--- config.mk ---
export PLATFORM = asap7
export DESIGN_NAME = i2s_receiver
export DESIGN_NICKNAME = d
export VERILOG_FILES = /design/src/rtl/i2s_receiver.sv
export SDC_FILE = /design/constraint.sdc
export NUM_CORES = 1
export LEC_CHECK = 0
export BUFFER_PORTS_ARGS = -buffer_cell BUFx2_ASAP7_75t_R
export CELL_PAD_IN_SITES_DETAIL_PLACEMENT = 0
export CELL_PAD_IN_SITES_GLOBAL_PLACEMENT = 1
export CORE_ASPECT_RATIO = 0.75
export CORE_MARGIN = 0.75
export CORE_UTILIZATION = 43
export CORNER = BC
export DETAILED_ROUTE_END_ITERATION = 16
export PLACE_DENSITY_LB_ADDON = 0.08
export SYNTH_ARGS = -nofsm -noshare
export SYNTH_HDL_FRONTEND = slang
export SYNTH_SLANG_ARGS = --single-unit
--- constraint.sdc ---
# times in ps, capacitances in fF
create_clock -name clk -period 205 [get_ports clk]
set_input_delay 20.5 -clock clk [delete_from_list [all_inputs] [get_ports clk]]
set_output_delay 20.5 -clock clk [all_outputs]
set_load 5 [all_outputs]
--- src/rtl/i2s_receiver.sv ---
// I2S slave receiver: resynchronises external SCLK/LRCLK/SDATA into clk, deserialises one
// stereo frame and presents it as {left, right} on a valid/ready stream.
// Latency: LRCLK 1->0 sample edge at the pin to m_valid = SYNC_STAGES+2 clk.
// Backpressure: one-deep output register; a frame completing while m_valid is still held and
// not being accepted is dropped and sets the sticky overflow flag.
//
// Ports:
//   clk, rst             system clock, synchronous active-high reset
//   en                   receiver enable; 0 forces SYNC_WAIT and clears the shift registers
//   sclk, lrclk, sdata   asynchronous I2S pins (data sampled on SCLK rising edge)
//   m_data/m_valid/m_ready  output stream, left channel in the upper half
//   overflow             sticky frame-dropped flag, cleared only by rst
// Optional: define I2S_RX_STATS_EN to add frame_cnt (accepted, wrapping) and drop_cnt
// (dropped, saturating) outputs.
module i2s_receiver #(
    parameter int DATA_W      = 24,
    parameter int DATA_DELAY  = 1,
    parameter int SYNC_STAGES = 2
) (
    input  logic                  clk,
    input  logic                  rst,
    input  logic                  en,
    input  logic                  sclk,
    input  logic                  lrclk,
    input  logic                  sdata,
    output logic [2*DATA_W-1:0]   m_data,
    output logic                  m_valid,
    input  logic                  m_ready,
    output logic                  overflow
`ifdef I2S_RX_STATS_EN
    ,
    output logic [15:0]           frame_cnt,
    output logic [15:0]           drop_cnt
`endif
);

    typedef enum logic [1:0] {SYNC_WAIT, LEFT, RIGHT} state_t;

    // Slot bit k carries data when DLO <= k < DHI; it lands at shift position BASE - k.
    localparam logic [6:0] DLO  = 7'(DATA_DELAY);
    localparam logic [6:0] DHI  = 7'(DATA_DELAY + DATA_W);
    localparam logic [6:0] BASE = 7'(DATA_W - 1 + DATA_DELAY);

    logic [SYNC_STAGES-1:0] sclk_sync_q,  sclk_sync_d;
    logic [SYNC_STAGES-1:0] lrclk_sync_q, lrclk_sync_d;
    logic [SYNC_STAGES-1:0] sdata_sync_q, sdata_sync_d;
    logic                   sclk_prev_q,  sclk_prev_d;
    logic                   bit_stb_q,    bit_stb_d;
    logic                   lr_smp_q,     lr_smp_d;
    logic                   sd_smp_q,     sd_smp_d;
    logic                   lrclk_prev_q, lrclk_prev_d;
    logic [5:0]             bit_idx_q,    bit_idx_d;
    logic [DATA_W-1:0]      left_sh_q,    left_sh_d;
    logic [DATA_W-1:0]      right_sh_q,   right_sh_d;
    state_t                 state_q,      state_d;
    logic [2*DATA_W-1:0]    m_data_q,     m_data_d;
    logic                   m_valid_q,    m_valid_d;
    logic                   overflow_q,   overflow_d;
`ifdef I2S_RX_STATS_EN
    logic [15:0]            frame_cnt_q,  frame_cnt_d;
    logic [15:0]            drop_cnt_q,   drop_cnt_d;
`endif

    logic       lr_changed;
    logic [5:0] slot_idx;
    logic       in_data;
    logic [6:0] bit_pos;
    logic       frame_done;

    always_comb begin
        // Synchronisers: all three pins share one depth so they stay aligned.
        sclk_sync_d  = {sclk_sync_q[SYNC_STAGES-2:0],  sclk};
        lrclk_sync_d = {lrclk_sync_q[SYNC_STAGES-2:0], lrclk};
        sdata_sync_d = {sdata_sync_q[SYNC_STAGES-2:0], sdata};
        sclk_prev_d  = sclk_sync_q[SYNC_STAGES-1];
        // The strobe is registered together with the lrclk/sdata samples so they line up.
        bit_stb_d    = sclk_sync_q[SYNC_STAGES-1] & ~sclk_prev_q;
        lr_smp_d     = lrclk_sync_q[SYNC_STAGES-1];
        sd_smp_d     = sdata_sync_q[SYNC_STAGES-1];

        lr_changed   = bit_stb_q & (lr_smp_q != lrclk_prev_q);
        slot_idx     = lr_changed ? 6'd0 :
                       ((bit_idx_q == 6'd63) ? 6'd63 : bit_idx_q + 6'd1);
        lrclk_prev_d = bit_stb_q ? lr_smp_q : lrclk_prev_q;
        bit_idx_d    = bit_stb_q ? slot_idx : bit_idx_q;
        in_data      = ({1'b0, slot_idx} >= DLO) && ({1'b0, slot_idx} < DHI);
        bit_pos      = BASE - {1'b0, slot_idx};

        // Slot registers are cleared at slot start so a short slot leaves zero LSBs.
        left_sh_d  = left_sh_q;
        right_sh_d = right_sh_q;
        if (!en) begin
            left_sh_d  = '0;
            right_sh_d = '0;
        end else if (bit_stb_q) begin
            if (!lr_smp_q) begin
                if (lr_changed) left_sh_d = '0;
                if (in_data) begin
                    for (int i = 0; i < DATA_W; i++) begin
                        if (bit_pos == 7'(i)) left_sh_d[i] = sd_smp_q;
                    end
                end
            end else begin
                if (lr_changed) right_sh_d = '0;
                if (in_data) begin
                    for (int i = 0; i < DATA_W; i++) begin
                        if (bit_pos == 7'(i)) right_sh_d[i] = sd_smp_q;
                    end
                end
            end
        end

        // Only a 1->0 change opens a frame, so a partial frame after reset/en is skipped.
        state_d = state_q;
        if (!en) begin
            state_d = SYNC_WAIT;
        end else if (lr_changed) begin
            case (state_q)
                SYNC_WAIT: if (!lr_smp_q) state_d = LEFT;
                LEFT:      if (lr_smp_q)  state_d = RIGHT;
                RIGHT:     if (!lr_smp_q) state_d = LEFT;
                default:   state_d = SYNC_WAIT;
            endcase
        end

        // Frame ends when the next left slot begins; shift regs still hold the old frame.
        frame_done = en & lr_changed & ~lr_smp_q & (state_q == RIGHT);

        m_data_d   = m_data_q;
        m_valid_d  = m_valid_q;
        overflow_d = overflow_q;
`ifdef I2S_RX_STATS_EN
        frame_cnt_d = frame_cnt_q;
        drop_cnt_d  = drop_cnt_q;
`endif
        if (frame_done) begin
            if (!m_valid_q || m_ready) begin
                m_data_d  = {left_sh_q, right_sh_q};
                m_valid_d = 1'b1;
`ifdef I2S_RX_STATS_EN
                frame_cnt_d = frame_cnt_q + 16'd1;
`endif
            end else begin
                overflow_d = 1'b1;
`ifdef I2S_RX_STATS_EN
                if (drop_cnt_q != 16'hFFFF) drop_cnt_d = drop_cnt_q + 16'd1;
`endif
            end
        end else if (m_valid_q && m_ready) begin
            m_valid_d = 1'b0;
        end
    end

    always_ff @(posedge clk) begin
        if (rst) begin
            sclk_sync_q  <= '0;
            lrclk_sync_q <= '0;
            sdata_sync_q <= '0;
            sclk_prev_q  <= 1'b0;
            bit_stb_q    <= 1'b0;
            lr_smp_q     <= 1'b0;
            sd_smp_q     <= 1'b0;
            lrclk_prev_q <= 1'b0;
            bit_idx_q    <= '0;
            left_sh_q    <= '0;
            right_sh_q   <= '0;
            state_q      <= SYNC_WAIT;
            m_data_q     <= '0;
            m_valid_q    <= 1'b0;
            overflow_q   <= 1'b0;
`ifdef I2S_RX_STATS_EN
            frame_cnt_q  <= '0;
            drop_cnt_q   <= '0;
`endif
        end else begin
            sclk_sync_q  <= sclk_sync_d;
            lrclk_sync_q <= lrclk_sync_d;
            sdata_sync_q <= sdata_sync_d;
            sclk_prev_q  <= sclk_prev_d;
            bit_stb_q    <= bit_stb_d;
            lr_smp_q     <= lr_smp_d;
            sd_smp_q     <= sd_smp_d;
            lrclk_prev_q <= lrclk_prev_d;
            bit_idx_q    <= bit_idx_d;
            left_sh_q    <= left_sh_d;
            right_sh_q   <= right_sh_d;
            state_q      <= state_d;
            m_data_q     <= m_data_d;
            m_valid_q    <= m_valid_d;
            overflow_q   <= overflow_d;
`ifdef I2S_RX_STATS_EN
            frame_cnt_q  <= frame_cnt_d;
            drop_cnt_q   <= drop_cnt_d;
`endif
        end
    end

    assign m_data   = m_data_q;
    assign m_valid  = m_valid_q;
    assign overflow = overflow_q;
`ifdef I2S_RX_STATS_EN
    assign frame_cnt = frame_cnt_q;
    assign drop_cnt  = drop_cnt_q;
`endif

endmodule

* Word level (Yosys, flattened, before mapping) *
Cells that the tools add are included.

storage, ports and cells
  bits of input ports = 7
  output and inout port bits = 50
  register bits after elaboration = 117
  word-level logic and storage cells = 133

cells by class
  reduce and logical (&&, ||, !) cells = 15
  equal/unequal tests = 30
  $lt $le $gt $ge = 2
  bitwise operators = 9
  multiplexer cells = 60
  add/sub/neg operators = 2

operator list
  kind                                                                                 number
  24-bit two-way mux                                                                   4
  7-bit by 4-bit == test with 1-bit output, second input constant                      8
  7-bit by 5-bit == test with 1-bit output, second input constant                      8
  1-bit two-way mux                                                                    51
  7-bit by 3-bit == test with 1-bit output, second input constant                      4
  7-bit by 2-bit == test with 1-bit output, second input constant                      2
  6-bit two-way mux                                                                    2
  2-bit AND reduction                                                                  5
  7-bit by 1-bit == test with 1-bit output, second input constant                      1
  7-bit zero test                                                                      1
  5-bit by 6-bit subtractor with 7-bit output, first input constant                    1
  6-bit by 1-bit adder with 6-bit output, second input constant                        1
  6-bit == test, second input constant                                                 1
  6-bit by 1-bit greater-or-equal comparator with 1-bit output, second input constant  1
  6-bit by 5-bit less-than comparator with 1-bit output, second input constant         1
  1-bit AND                                                                            5
  2-bit two-way mux                                                                    2
  2-bit inequality test, second input constant                                         2
  1-bit inverter                                                                       4
  2-bit one-hot mux with 2 select lines                                                1
  2-bit OR reduction                                                                   2
  3-bit AND reduction                                                                  1
  2-bit by 1-bit == test with 1-bit output, second input constant                      1
  2-bit == test, second input constant                                                 1
  other kinds (7)                                                                      8

* Depth between registers and ports, before layout *
Gate-level depths: netlist of the first run.

  depth in word-level cells = 7
  mapped depth = 8
  gate-level depth less buffers = 6

* Worst setup path after synthesis of the first run *
Ideal clock, no wire load.

  path kind = register -> register
  start = register bit_stb_q
  end = register m_data_q[27] (netlist: m_data[27])
  path slack = -13.8 ps
  path buffers = 3
  cell stages (with the launch flop) = 9
  library setup time = 15.2 ps
  required time = 189.8 ps
  arrival time = 203.6 ps
  period minus slack after synthesis = 218.8 ps
  cell sequence = DFFHQNx1 INVx6 NAND2x1 OR5x1 BUFx2 NOR2x2 BUFx6f BUFx3 OA211x2

between the ends
  cells in the longest elaborated chain, start to end = 5

ends and longest elaborated chain
  what                           line  source
  start, declared                48    logic bit_stb_q, bit_stb_d;
  start signal, assigned         180   bit_stb_q <= bit_stb_d;
  1-bit AND                      81    lr_changed = bit_stb_q & (lr_smp_q != lrclk_prev_q);
  1-bit AND (3 in a row)         127   frame_done = en & lr_changed & ~lr_smp_q & (state_q == RIGHT);
  2-bit AND reduction (no line)  --
  end signal, assigned           188   m_data_q <= m_data_d;
  end, declared                  56    logic [2*DATA_W-1:0] m_data_q, m_data_d;

Every way passes these cells.
A chain may end at the register's enable or synchronous reset.

* Final worst setup path of the first run *
  start = register lr_smp_q
  end = register right_sh_q[18]

between the ends
  cells in the longest elaborated chain, start to end = 7
  elaborated cells on any way between the ends = 12
  classes of those cells = 1 x add/sub; 2 x order compare; 2 x eq/ne; 4 x mux; 1 x bitwise; 2 x reduce/logical

ends and longest elaborated chain
  what                                         line  source
  start, declared                              49    logic lr_smp_q, lr_smp_d;
  start signal, assigned                       181   lr_smp_q <= lr_smp_d;
  1-bit inequality test                        81
  1-bit AND                                    81
  6-bit two-way mux                            82    slot_idx = lr_changed ? 6'd0 :
  5-bit by 6-bit subtractor with 7-bit output  87    bit_pos = BASE - {1'b0, slot_idx};
  7-bit by 5-bit == test with 1-bit output     107   if (bit_pos == 7'(i)) right_sh_d[i] = sd_smp_q;
  1-bit two-way mux                            107
  24-bit two-way mux                           105   if (in_data) begin
  end signal, assigned                         186   right_sh_q <= right_sh_d;
  end, declared                                54    logic [DATA_W-1:0] right_sh_q, right_sh_d;

Parallel ways exist; a longest one is shown, timed or not.

==> out/qor.csv, run 1 <==
stage,metric,value,unit
synthesis,simple-gate share of the synthesized area,22.3,%
grt,gr ovfl total,0,
finish,Syn-to-layout area delta,24.7,%
detailed_routing,Final ANT Viol Nets,0,
power_and_ir_drop,Comb pwr share,3.2,%
finish,area of the multi-input gates,41.0,µm²
finish,"Cell Count, Final, Fillers Out",856,
power_and_ir_drop,PwrDens,19900,mW/mm²
synthesis,Mapped Cells,624,
power_and_ir_drop,NetSw,460,µW
sta,Final WS setup,-5.53,ps
clock_tree,CTS root buf,BUFx4,
synthesis,Adder-Cell Fraction of Synth Area,0,%
power_and_ir_drop,P_leak,0.0769,µW
finish,Finished Cell Area,101,µm²
placement,dpl hpwl,1.37,mm
die,DIE AREA,233,µm²
grt,largest net degree at the start of global routing,35,
die,die height,13.4,µm
critical_path,worst endpoint required time,254,ps
detailed_routing,WL final,1.86,mm
critical_path,crit path kind,register to register,
sta,RSZ-0062 raised after global routing,yes,
die,Initial Util,44.2,%
placement,GPL Wtd Cong,0.589,
die,Die Wd,17.4,µm
detailed_routing,Routed WL per cell,2.18,µm
sta,Final setup viols,18,
synthesis,Synth Flop Type,DFFHQNx1,
power_and_ir_drop,P_int,1560,µW
clock_tree,clock transition at the registers of the reported paths,11,ps
synthesis,Compound-Gate Fraction of Synth Area,26.4,%
grt,Total GRT Usage,9.84,%
critical_path,Crit-path slowest cell,DFFHQNx1,
placement,Port Buffers,56,
finish,final design utilization,55.1,%
die,Std-Cell Rows,43,
synthesis,Synth async-reset ratio,0,%
synthesis,Mapped Avg Cell Area,0.130,µm²
sta,Final Max Tran Viols,0,
grt,first-pass GRT wire length,2.85,mm
detailed_routing,detailed-router iteration count before antenna repair,4,
die,placeable core area,184,µm²
detailed_routing,Vias/cell,7.08,
synthesis,Yosys Warn Count,1,
sta,Relative slew margins,79.8,%
finish,Reg area,34.1,µm²
sta,Slew @ Worst Pin,64.5,ps
clock_tree,# H-tree levels,4,
detailed_routing,routed via count,6059,
synthesis,Synth top area share,41.9,%
finish,Antenna Cells,0,
run_status,failing checks,negative setup slack,
finish,ratio of cells with drive above 1 in the final layout,44.5,%
synthesis,Synth area leaders,"DFFHQNx1 42%, OA211x2 8.3%, NAND2x1 7.7%",
critical_path,Top delay family on crit path,compound AO/OA/AOI/OAI gates,
detailed_routing,Routed M4 length,170,µm
grt,vias in the first global route,5435,
clock_tree,Num CTS Buffers,17,
power_and_ir_drop,maximum VDD drop,8.63,mV
synthesis,XOR/XNOR share of the synthesized area,0.591,%
clock_tree,Sink Count,117,
power_and_ir_drop,Flop pwr share,43.0,%
critical_path,startpoint types,register,
run,# Max-Cap Violations,0,
synthesis,largest family of logic cells by synthesized area,compound AO/OA/AOI/OAI gates,
detailed_routing,DRC,0,
synthesis,"area leader, netlist",DFFHQNx1,
synthesis,most frequent cell after synthesis,DFFHQNx1,
sta,highest clock rate,4.75,GHz
clock_tree,CTS tree,done,
synthesis,post-synthesis sequential area ratio,41.9,%
sta,final hold viol count,0,
power_and_ir_drop,power share of the clock group,53.8,%
critical_path,CP bufs+invs,2,
synthesis,Netlist cell types,43,
critical_path,cells along the critical path,BUFx3 > XNOR2x2 > OA21x2 > BUFx3 > AND3x1 > AO21x1 > AO21x1 > AOI21x1,
synthesis,syn nets,631,
synthesis,"top cells by count, synth","117 x DFFHQNx1, 72 x NAND2x1, 69 x INVx1",
sta,fin crit period,211,ps
sta,Final Skew,5.26,ps
synthesis,Mapped Area,81.4,µm²
critical_path,CP Data Arrival Time,260,ps
sta,period utilisation layout,103,%
placement,placed insts,797,
die,IO Count,57,
power_and_ir_drop,switching share of total power,22.8,%
min_path,Hold Crit Class,input port to register,
run_status,status,"complete, but fails checks",
clock_tree,clock latency on the worst-skew pair,63,ps
critical_path,Worst Setup End Kind,register,
detailed_routing,initial drt markers,141,
clock_tree,Clock Tree Buf Depth,2,
finish,Final #Nets,764,
detailed_routing,DR WL M3,795,µm
critical_path,CP max stage delay,42,ps
finish,layout filler cell count,988,
synthesis,Yosys reg bits,117,
detailed_routing,M2 WL,867,µm
placement,Post-Place Cell Area,91.9,µm²
critical_path,crit-path max FO,7,
==> path summary, 6_finish.rpt <==
check                                      from               to  slack (ps)  cells after the start
worst max-delay path                   lr_smp_q   right_sh_q[18]          -6                      8
worst min-delay path                         en    left_sh_q[13]           2                      4
worst max register to register         lr_smp_q   right_sh_q[18]          -6                      8
worst min register to register  sdata_sync_q[0]  sdata_sync_q[1]          31                      1
==> logic make-up after synthesis <==
kind of cell,count (synthesis)
DFF,117
buffers and inverters,116
AOI/OAI and AO/OA,191
and+or+nand+nor,197
xor gates and xnor gates,3
==> final cells by class <==
| cell class | count | area share, % |
|---|---|---|
| multi-input cells | 392 | 40.4 |
| flip-flops and latches | 117 | 33.6 |
| repair buffers | 159 | 14.5 |
| clock buffers | 21 | 4.48 |
| inverters | 70 | 3.09 |
| well taps | 86 | 2.47 |
| clock inverters | 11 | 1.41 |
==> placed cells by master, fill, tap and decap left out, types with 3 or more instances in the layout <==
master	synthesis	final
AND2x2	19	15
AND2x4	1	6
AND3x1	21	18
AND4x1	3	3
AO21x1	45	45
AO32x1	6	6
AOI211x1	3	3
AOI21x1	36	36
AOI221x1	4	4
BUFx10	0	16
BUFx12f	0	3
BUFx2	33	71
BUFx3	5	62
BUFx6f	7	22
DFFHQNx1	117	116
INVx1	69	69
INVx3	0	5
INVx5	0	3
NAND2x1	72	69
NAND2x2	1	4
NOR2x1	18	17
OA211x2	58	58
OA21x2	27	27
OAI21x1	4	4
OR2x2	19	19
OR3x1	19	19
OR4x1	6	6
OR5x1	7	7
==> power groups by stage <==
stage	combinational [µW]	clock, µW	sequential, µW
CTS	58.6	1100	868
detailed placement	52.5	0	894
finish	63.9	1090	868
floorplan	40.0	0	894
global placement	52.2	0	894
global route	66.4	1120	867
==> state kept, by name, summed over array words and instances (netlist names), 2 cells and up <==
name and count:
sclk_sync_q 2, state_q 2, m_data 48, sdata_sync_q 2, bit_idx_q 6, right_sh_q 24, left_sh_q 24, lrclk_sync_q 2
==> routing by layer <==
layer  part of all wire [%]  track usage, %
M2                       47            26.2
M3                       43            16.9
M4                      9.1            3.12
M5                      1.5            2.13
M6                        0               0
M7                        0               0
==> stage by stage <==
| step | setup slack, ps | setup TNS (ps) | hold slack [ps] | total power, µW |
|---|---|---|---|---|
| 6_report | -5.53 | -45.8 | 2.49 | 2020 |
| 5_1_grt | -10.2 | -182 | 0.560 | 2060 |
| 4_1_cts | -0.654 | -0.654 | 0.0554 | 2020 |
| 3_5_place_dp | -9.17 | -69.1 | 33.2 | 947 |
| 3_3_place_gp | -5.19 | -29.3 | 33.0 | 946 |
| 2_1_floorplan | -3.89 | -107 | 22.7 | 934 |
==> worst reg2reg max path: cells and delay by family, from the launching register on <==
family                    cells  stage delay [ps]
xor gates and xnor gates      1               30
AOI/OAI and AO/OA             4               72
and+or+nand+nor               1               15
buffers and inverters         2               38
DFF                           1               42
==> repair_timing <==
item	CTS	global route
endpoints found under the setup margin	14	49
cloned	0	3
setup buffers	1	9
pin swaps	0	18
gates resized for setup	1	22
hold buffers	14	0
endpoints found under the hold margin	18	0
Note: power is estimated with default switching activity, not from simulation.
==> run 2: changes to the inputs <==
Settings changed: CORE_ASPECT_RATIO 0.75 to not set, GPL_TIMING_DRIVEN set to 1, SLEW_MARGIN set to 20.
==> run 2 against run 1 <==
Against the previous run:
- the run still ends with negative setup slack unresolved
- final area down 2.2%
- count of clock-buffer cells in the layout is 5 higher
- worst hold slack better by 2.5 ps
- sequential power barely moved
- via count down 1.4%
- core utilization decreased by 1.4 points
- clock power rose by 7%
- non-clock buffer count decreased by 21
- clock skew down 1.3 ps
- global-route usage rose by 0.090 points
- die area shrank 0.18%
==> out/qor.csv, run 2 (synthesized netlist as in run 1, its figures left out) <==
stage,metric,value,unit,change
finish,Reg area,34.1,µm²,about the same
clock_tree,clock latency on the worst-skew pair,61,ps,-2 ps
finish,Antenna Cells,0,,unchanged
detailed_routing,Routed WL per cell,2.17,µm,about the same
grt,first-pass GRT wire length,2.85,mm,-0.14%
finish,number of flip-flops in the largest register,48,,unchanged
detailed_routing,detailed-router iteration count before antenna repair,4,,unchanged
finish,"commonest non-fill, non-tap cell in the layout",DFFHQNx1,,
detailed_routing,initial drt markers,135,,-4.3%
die,placeable core area,185,µm²,+0.46%
finish,layout filler cell count,949,,-3.9%
clock_tree,# H-tree levels,4,,unchanged
finish,Final #Nets,742,,-2.9%
critical_path,cells along the critical path,XOR2x2 > BUFx6f > AOI22x1 > NAND2x1 > BUFx3 > AO32x1 > AO21x1 > AOI21x1,,
finish,most frequent cells in the layout,"115 x DFFHQNx1, 72 x BUFx2, 69 x INVx1, 69 x NAND2x1, 58 x OA211x2",,
critical_path,CP max stage delay,51,ps,+10 ps
sta,Slew @ Worst Pin,92.9,ps,+28.4 ps
finish,area of the multi-input gates,40.6,µm²,-1.0%
critical_path,worst endpoint required time,251,ps,-3 ps
power_and_ir_drop,Overall Power,2100,µW,+4.3%
grt,Total GRT Usage,9.93,%,+0.090 points
clock_tree,Sink Count,117,,unchanged
power_and_ir_drop,maximum VDD drop,7.42,mV,-14%
die,Std-Cell Rows,50,,+16%
finish,Finished Cell Area,99.3,µm²,-2.2%
detailed_routing,DRC,0,,unchanged
detailed_routing,WL final,1.84,mm,-0.97%
sta,highest clock rate,4.79,GHz,+0.84%
sta,hold slack,4.97,ps,+2.48 ps
clock_tree,CTS tree,done,,
placement,dpl hpwl,1.36,mm,-0.42%
sta,period utilisation layout,102,%,-0.86 points
placement,Port Buffers,56,,unchanged
placement,GPL Wtd Cong,0.594,,+0.83%
critical_path,CP Data Arrival Time,255,ps,-5 ps
critical_path,startpoint types,register,,
sta,Final setup viols,16,,-2
sta,RSZ-0062 raised after global routing,yes,,
clock_tree,Num CTS Buffers,17,,unchanged
critical_path,Worst Setup End Kind,register,,
detailed_routing,Final ANT Viol Nets,0,,unchanged
finish,Syn-to-layout area delta,22.0,%,
power_and_ir_drop,PwrDens,21200,mW/mm²,+6.6%
sta,final hold viol count,0,,unchanged
clock_tree,CTS root buf,BUFx4,,
grt,largest net degree at the start of global routing,40,,+14%
grt,vias in the first global route,5632,,+3.6%
detailed_routing,routed via count,5975,,-1.4%
clock_tree,Clock Tree Buf Depth,2,,unchanged
grt,gr ovfl total,0,,unchanged
die,Die Wd,15.3,µm,-12%
clock_tree,clock transition at the registers of the reported paths,12,ps,about the same
sta,Final Skew,3.98,ps,-1.28 ps
critical_path,crit-path max FO,6,,-1
sta,Final Max Tran Viols,0,,unchanged
sta,Final WS setup,-3.78,ps,+1.76 ps
die,DIE AREA,233,µm²,-0.18%
sta,Relative slew margins,71.0,%,-8.9 points
die,IO Count,57,,unchanged
power_and_ir_drop,P_leak,0.0738,µW,-4.0%
run_status,status,"complete, but fails checks",,
sta,fin crit period,209,ps,-1.76 ps
finish,ratio of cells with drive above 1 in the final layout,42.8,%,-1.8 points
run,# Max-Cap Violations,0,,unchanged
die,die height,15.3,µm,+14%
placement,Post-Place Cell Area,90.3,µm²,-1.7%
run_status,failing checks,negative setup slack,,
critical_path,crit path kind,register to register,,
die,Initial Util,44.0,%,-0.20 points
critical_path,Crit-path slowest cell,DFFHQNx2,,
detailed_routing,Vias/cell,7.05,,-0.46%
min_path,Hold Crit Class,input port to register,,
==> run 2: critical path: cells and delay by family, from the launching register on <==
kind	cells	cell delay [ps]
DFF	1	51
and+or+nand+nor	1	15
buffers and inverters	2	32
AOI/OAI and AO/OA	4	64
xor gates and xnor gates	1	29
==> run 2: report_power, final <==
group          switching, µW  leakage, µW  total, µW  internal [µW]
Sequential              2.34       0.0194        868            866
Clock                    395      0.00575       1170            779
Combinational           36.9       0.0487       60.7           23.8
==> run 2: metrics by stage <==
step                cells  utilization, %  setup slack [ps]  TNS, ps
finish                848            53.6             -3.78    -29.6
floorplan             624               -             -3.89     -107
global placement      793            48.8             -3.10    -18.7
CTS                   841            52.8             -3.49    -12.8
global route          848            53.6             -8.63     -183
detailed placement    793            48.8             -6.08    -67.2
==> run 2: per-layer routing <==
layer	track usage, %	routed length (µm)	part of all wire [%]	up-vias
M7	0	0	0	-
M6	0	0	0	0
M5	2.32	43	2.3	0
M4	2.33	107	5.8	59
M3	21.5	953	52	296
M2	21.8	740	40	3255
M1	-	-	-	2365
==> run 2: area by class of cell <==
cell class              instances  area share, %
clock buffers                  26           5.61
clock inverters                 6          0.543
inverters                      70           3.16
multi-input cells             391           40.9
flip-flops and latches        117           34.4
well taps                     100           2.94
repair buffers                138           12.5
==> run 2: path summary, 6_finish.rpt <==
path              slack (ps)             from  cells past startpoint         endpoint
setup reg to reg          -4         lr_smp_q                      8    left_sh_q[20]
hold / removal             5          m_ready                      4          m_valid
hold reg to reg           34  sdata_sync_q[0]                      1  sdata_sync_q[1]
setup / recovery          -4         lr_smp_q                      8    left_sh_q[20]
==> run 2: what timing repair did <==
action                     4_1_cts  5_1_grt
cloned                           0        3
gates resized for setup          5       16
hold buffers                    14        0
pin swaps                        8       11
hold endpoints to repair        13        0
setup buffers                    2        4
setup endpoints to repair       24       34
==> run 3: changes to the inputs <==
Settings changed: BUFFER_PORTS_ARGS -buffer_cell BUFx2_ASAP7_75t_R to -buffer_cell BUFx4_ASAP7_75t_R, CELL_PAD_IN_SITES_DETAIL_PLACEMENT 0 to not set, CELL_PAD_IN_SITES_GLOBAL_PLACEMENT 1 to not set, CORE_UTILIZATION 43 to 45.
==> run 3 against run 2 <==
Against the previous run:
- the flow still finishes with violations (negative setup slack)
- first-iteration DRC count up 5.9%
- flip-flop and latch count unchanged
- via count grew 0.94%
- critical path type unchanged
- routed wire length rose by 2.3%
- fmax shrank 0.83%
- sequential power hardly changed
- worst hold slack lost 4.4 ps
==> out/qor.csv, run 3 (synthesized netlist as in run 1, its figures left out) <==
stage,metric,value,unit,change
run_status,status,"complete, but fails checks",,
run_status,failing checks,negative setup slack,,
grt,Top Usage Layer GRT,M3,,
detailed_routing,routed via count,6031,,+0.94%
die,Initial Util,45.9,%,+2.0 points
sta,fin crit period,211,ps,+1.75 ps
die,die height,14.9,µm,-2.0%
die,Die Wd,14.9,µm,-2.0%
sta,highest clock rate,4.75,GHz,-0.83%
die,placeable core area,177,µm²,-4.3%
sta,Final Skew,6.65,ps,+2.68 ps
grt,Total GRT Usage,10.2,%,+0.31 points
finish,Finished Cell Area,100,µm²,+1.1%
detailed_routing,detailed-router iteration count before antenna repair,4,,unchanged
sta,final hold viol count,0,,unchanged
sta,hold slack,0.610,ps,-4.36 ps
finish,most frequent cells in the layout,"115 x DFFHQNx1, 71 x NAND2x1, 69 x INVx1, 58 x OA211x2, 57 x BUFx4",,
run,# Max-Cap Violations,0,,unchanged
min_path,hold path cells,4,,unchanged
grt,M4 Use GR,2.98,%,+0.65 points
power_and_ir_drop,maximum VDD drop,7.83,mV,+5.6%
clock_tree,CTS tree,done,,
critical_path,CP Data Arrival Time,256,ps,about the same
placement,Port Buffers,56,,unchanged
die,IO Count,57,,unchanged
placement,GPL Wtd Cong,0.591,,-0.47%
placement,Post-Place Cell Area,91.8,µm²,+1.6%
sta,Final Max Tran Viols,0,,unchanged
critical_path,Worst Setup End Kind,register,,
grt,gr ovfl total,0,,unchanged
detailed_routing,initial drt markers,143,,+5.9%
sta,RSZ-0062 raised after global routing,yes,,
critical_path,startpoint types,register,,
critical_path,crit-path max FO,4,,-2
finish,Syn-to-layout area delta,23.3,%,
critical_path,crit path kind,register to register,,
critical_path,reg2reg path depth,8,,unchanged
grt,vias in the first global route,5632,,unchanged
finish,"commonest non-fill, non-tap cell in the layout",DFFHQNx1,,
finish,ratio of cells with drive above 1 in the final layout,42.0,%,-0.77 points
sta,Relative slew margins,55.5,%,-15 points
sta,period utilisation layout,103,%,+0.85 points
placement,placed insts,792,,-0.13%
grt,M3 Use GR,22.3,%,+0.85 points
clock_tree,Clock Tree Buf Depth,2,,unchanged
detailed_routing,Final ANT Viol Nets,0,,unchanged
clock_tree,Num CTS Buffers,17,,unchanged
detailed_routing,Routed WL per cell,2.24,µm,+2.9%
detailed_routing,WL final,1.89,mm,+2.3%
finish,number of flip-flops in the largest register,48,,unchanged
sta,Final setup viols,27,,+11
placement,dpl hpwl,1.38,mm,+1.6%
critical_path,worst endpoint required time,251,ps,about the same
power_and_ir_drop,PwrDens,21700,mW/mm²,+2.7%
power_and_ir_drop,P_leak,0.0746,µW,+1.1%
power_and_ir_drop,Overall Power,2180,µW,+3.8%
detailed_routing,Vias/cell,7.15,,+1.5%
sta,TNS Setup,-52.3,ps,-22.7 ps
finish,Antenna Cells,0,,unchanged
clock_tree,clock transition at the registers of the reported paths,12,ps,about the same
die,DIE AREA,223,µm²,-4.0%
clock_tree,Sink Count,117,,unchanged
clock_tree,# H-tree levels,4,,unchanged
grt,GR Layer Usage M2,21.4,%,-0.40 points
finish,"Cell Count, Final, Fillers Out",843,,-0.59%
finish,layout filler cell count,926,,-2.4%
clock_tree,CTS root buf,BUFx4,,
detailed_routing,DRC,0,,unchanged
clock_tree,clock latency on the worst-skew pair,64,ps,+2 ps
sta,Slew @ Worst Pin,142,ps,+49.5 ps
die,Std-Cell Rows,49,,-2.0%
sta,Final WS setup,-5.52,ps,-1.75 ps
min_path,Hold Crit Class,input port to register,,
grt,first-pass GRT wire length,2.87,mm,+0.84%
grt,largest net degree at the start of global routing,39,,-2.5%
finish,Final #Nets,739,,-0.40%
## run 3: cell count changes in the layout (fill, tap and decap cells not counted), moves of 3 or more
cell | previous run | this run
BUFx3 | 46 | 53
BUFx2 | 72 | 14
BUFx4f | 4 | 1
AND3x1 | 18 | 21
BUFx6f | 18 | 13
BUFx4 | 1 | 57
## run 3: routing by layer
metal  up-vias  routed length, µm
M5           0                 47
M4          58                133
M6           0                  0
M7           -                  0
M2        3319                717
M3         294                987
M1        2360                  -
## run 3: timing repair
item                                    CTS  global route
endpoints found under the hold margin    12             1
pin swaps                                 0             6
gates resized for setup                   1            11
hold buffers                             11             1
cloned                                    0             4
endpoints found under the setup margin    9            34
setup buffers                             1             2
## run 3: cell type report
| type | count | area, µm² | share of cell area, % |
|---|---|---|---|
| inverter | 70 | 3.13 | 3.12 |
| multi-input combinational | 392 | 40.4 | 40.2 |
| clock buffer | 27 | 6.08 | 6.06 |
| tap | 98 | 2.86 | 2.85 |
| sequential | 117 | 34.1 | 34.0 |
| timing repair buffer | 134 | 13.1 | 13.1 |
| clock inverter | 5 | 0.642 | 0.639 |
## run 3: worst paths after layout
kind	from	endpoint	slack, ps
max reg2reg	lr_smp_q	left_sh_q[20]	-6
max	lr_smp_q	left_sh_q[20]	-6
min reg2reg	sclk_sync_q[0]	sclk_sync_q[1]	32
min	rst	overflow	0.6
## run 3: metrics by stage
step,utilization [%],setup WS (ps)
2_1_floorplan,-,-3.89
3_3_place_gp,51.8,-1.17
3_5_place_dp,51.8,-2.71
4_1_cts,56.1,0.0443
5_1_grt,56.6,-7.77
6_report,56.6,-5.52
## run 3: power breakdown
part / switching (µW) / internal [µW] / total [µW]
clock: 396 / 856 / 1250
sequential: 2.25 / 866 / 868
combinational: 36.9 / 24.4 / 61.3
## run 3: critical path, stage by stage (launching register included)
cell and delay (ps):
DFFHQNx2 48, XOR2x2 29, BUFx6f 16, AOI22x1 14, NAND2x1 14, BUFx3 16
AO32x1 26, AO21x1 19, AOI21x1 9
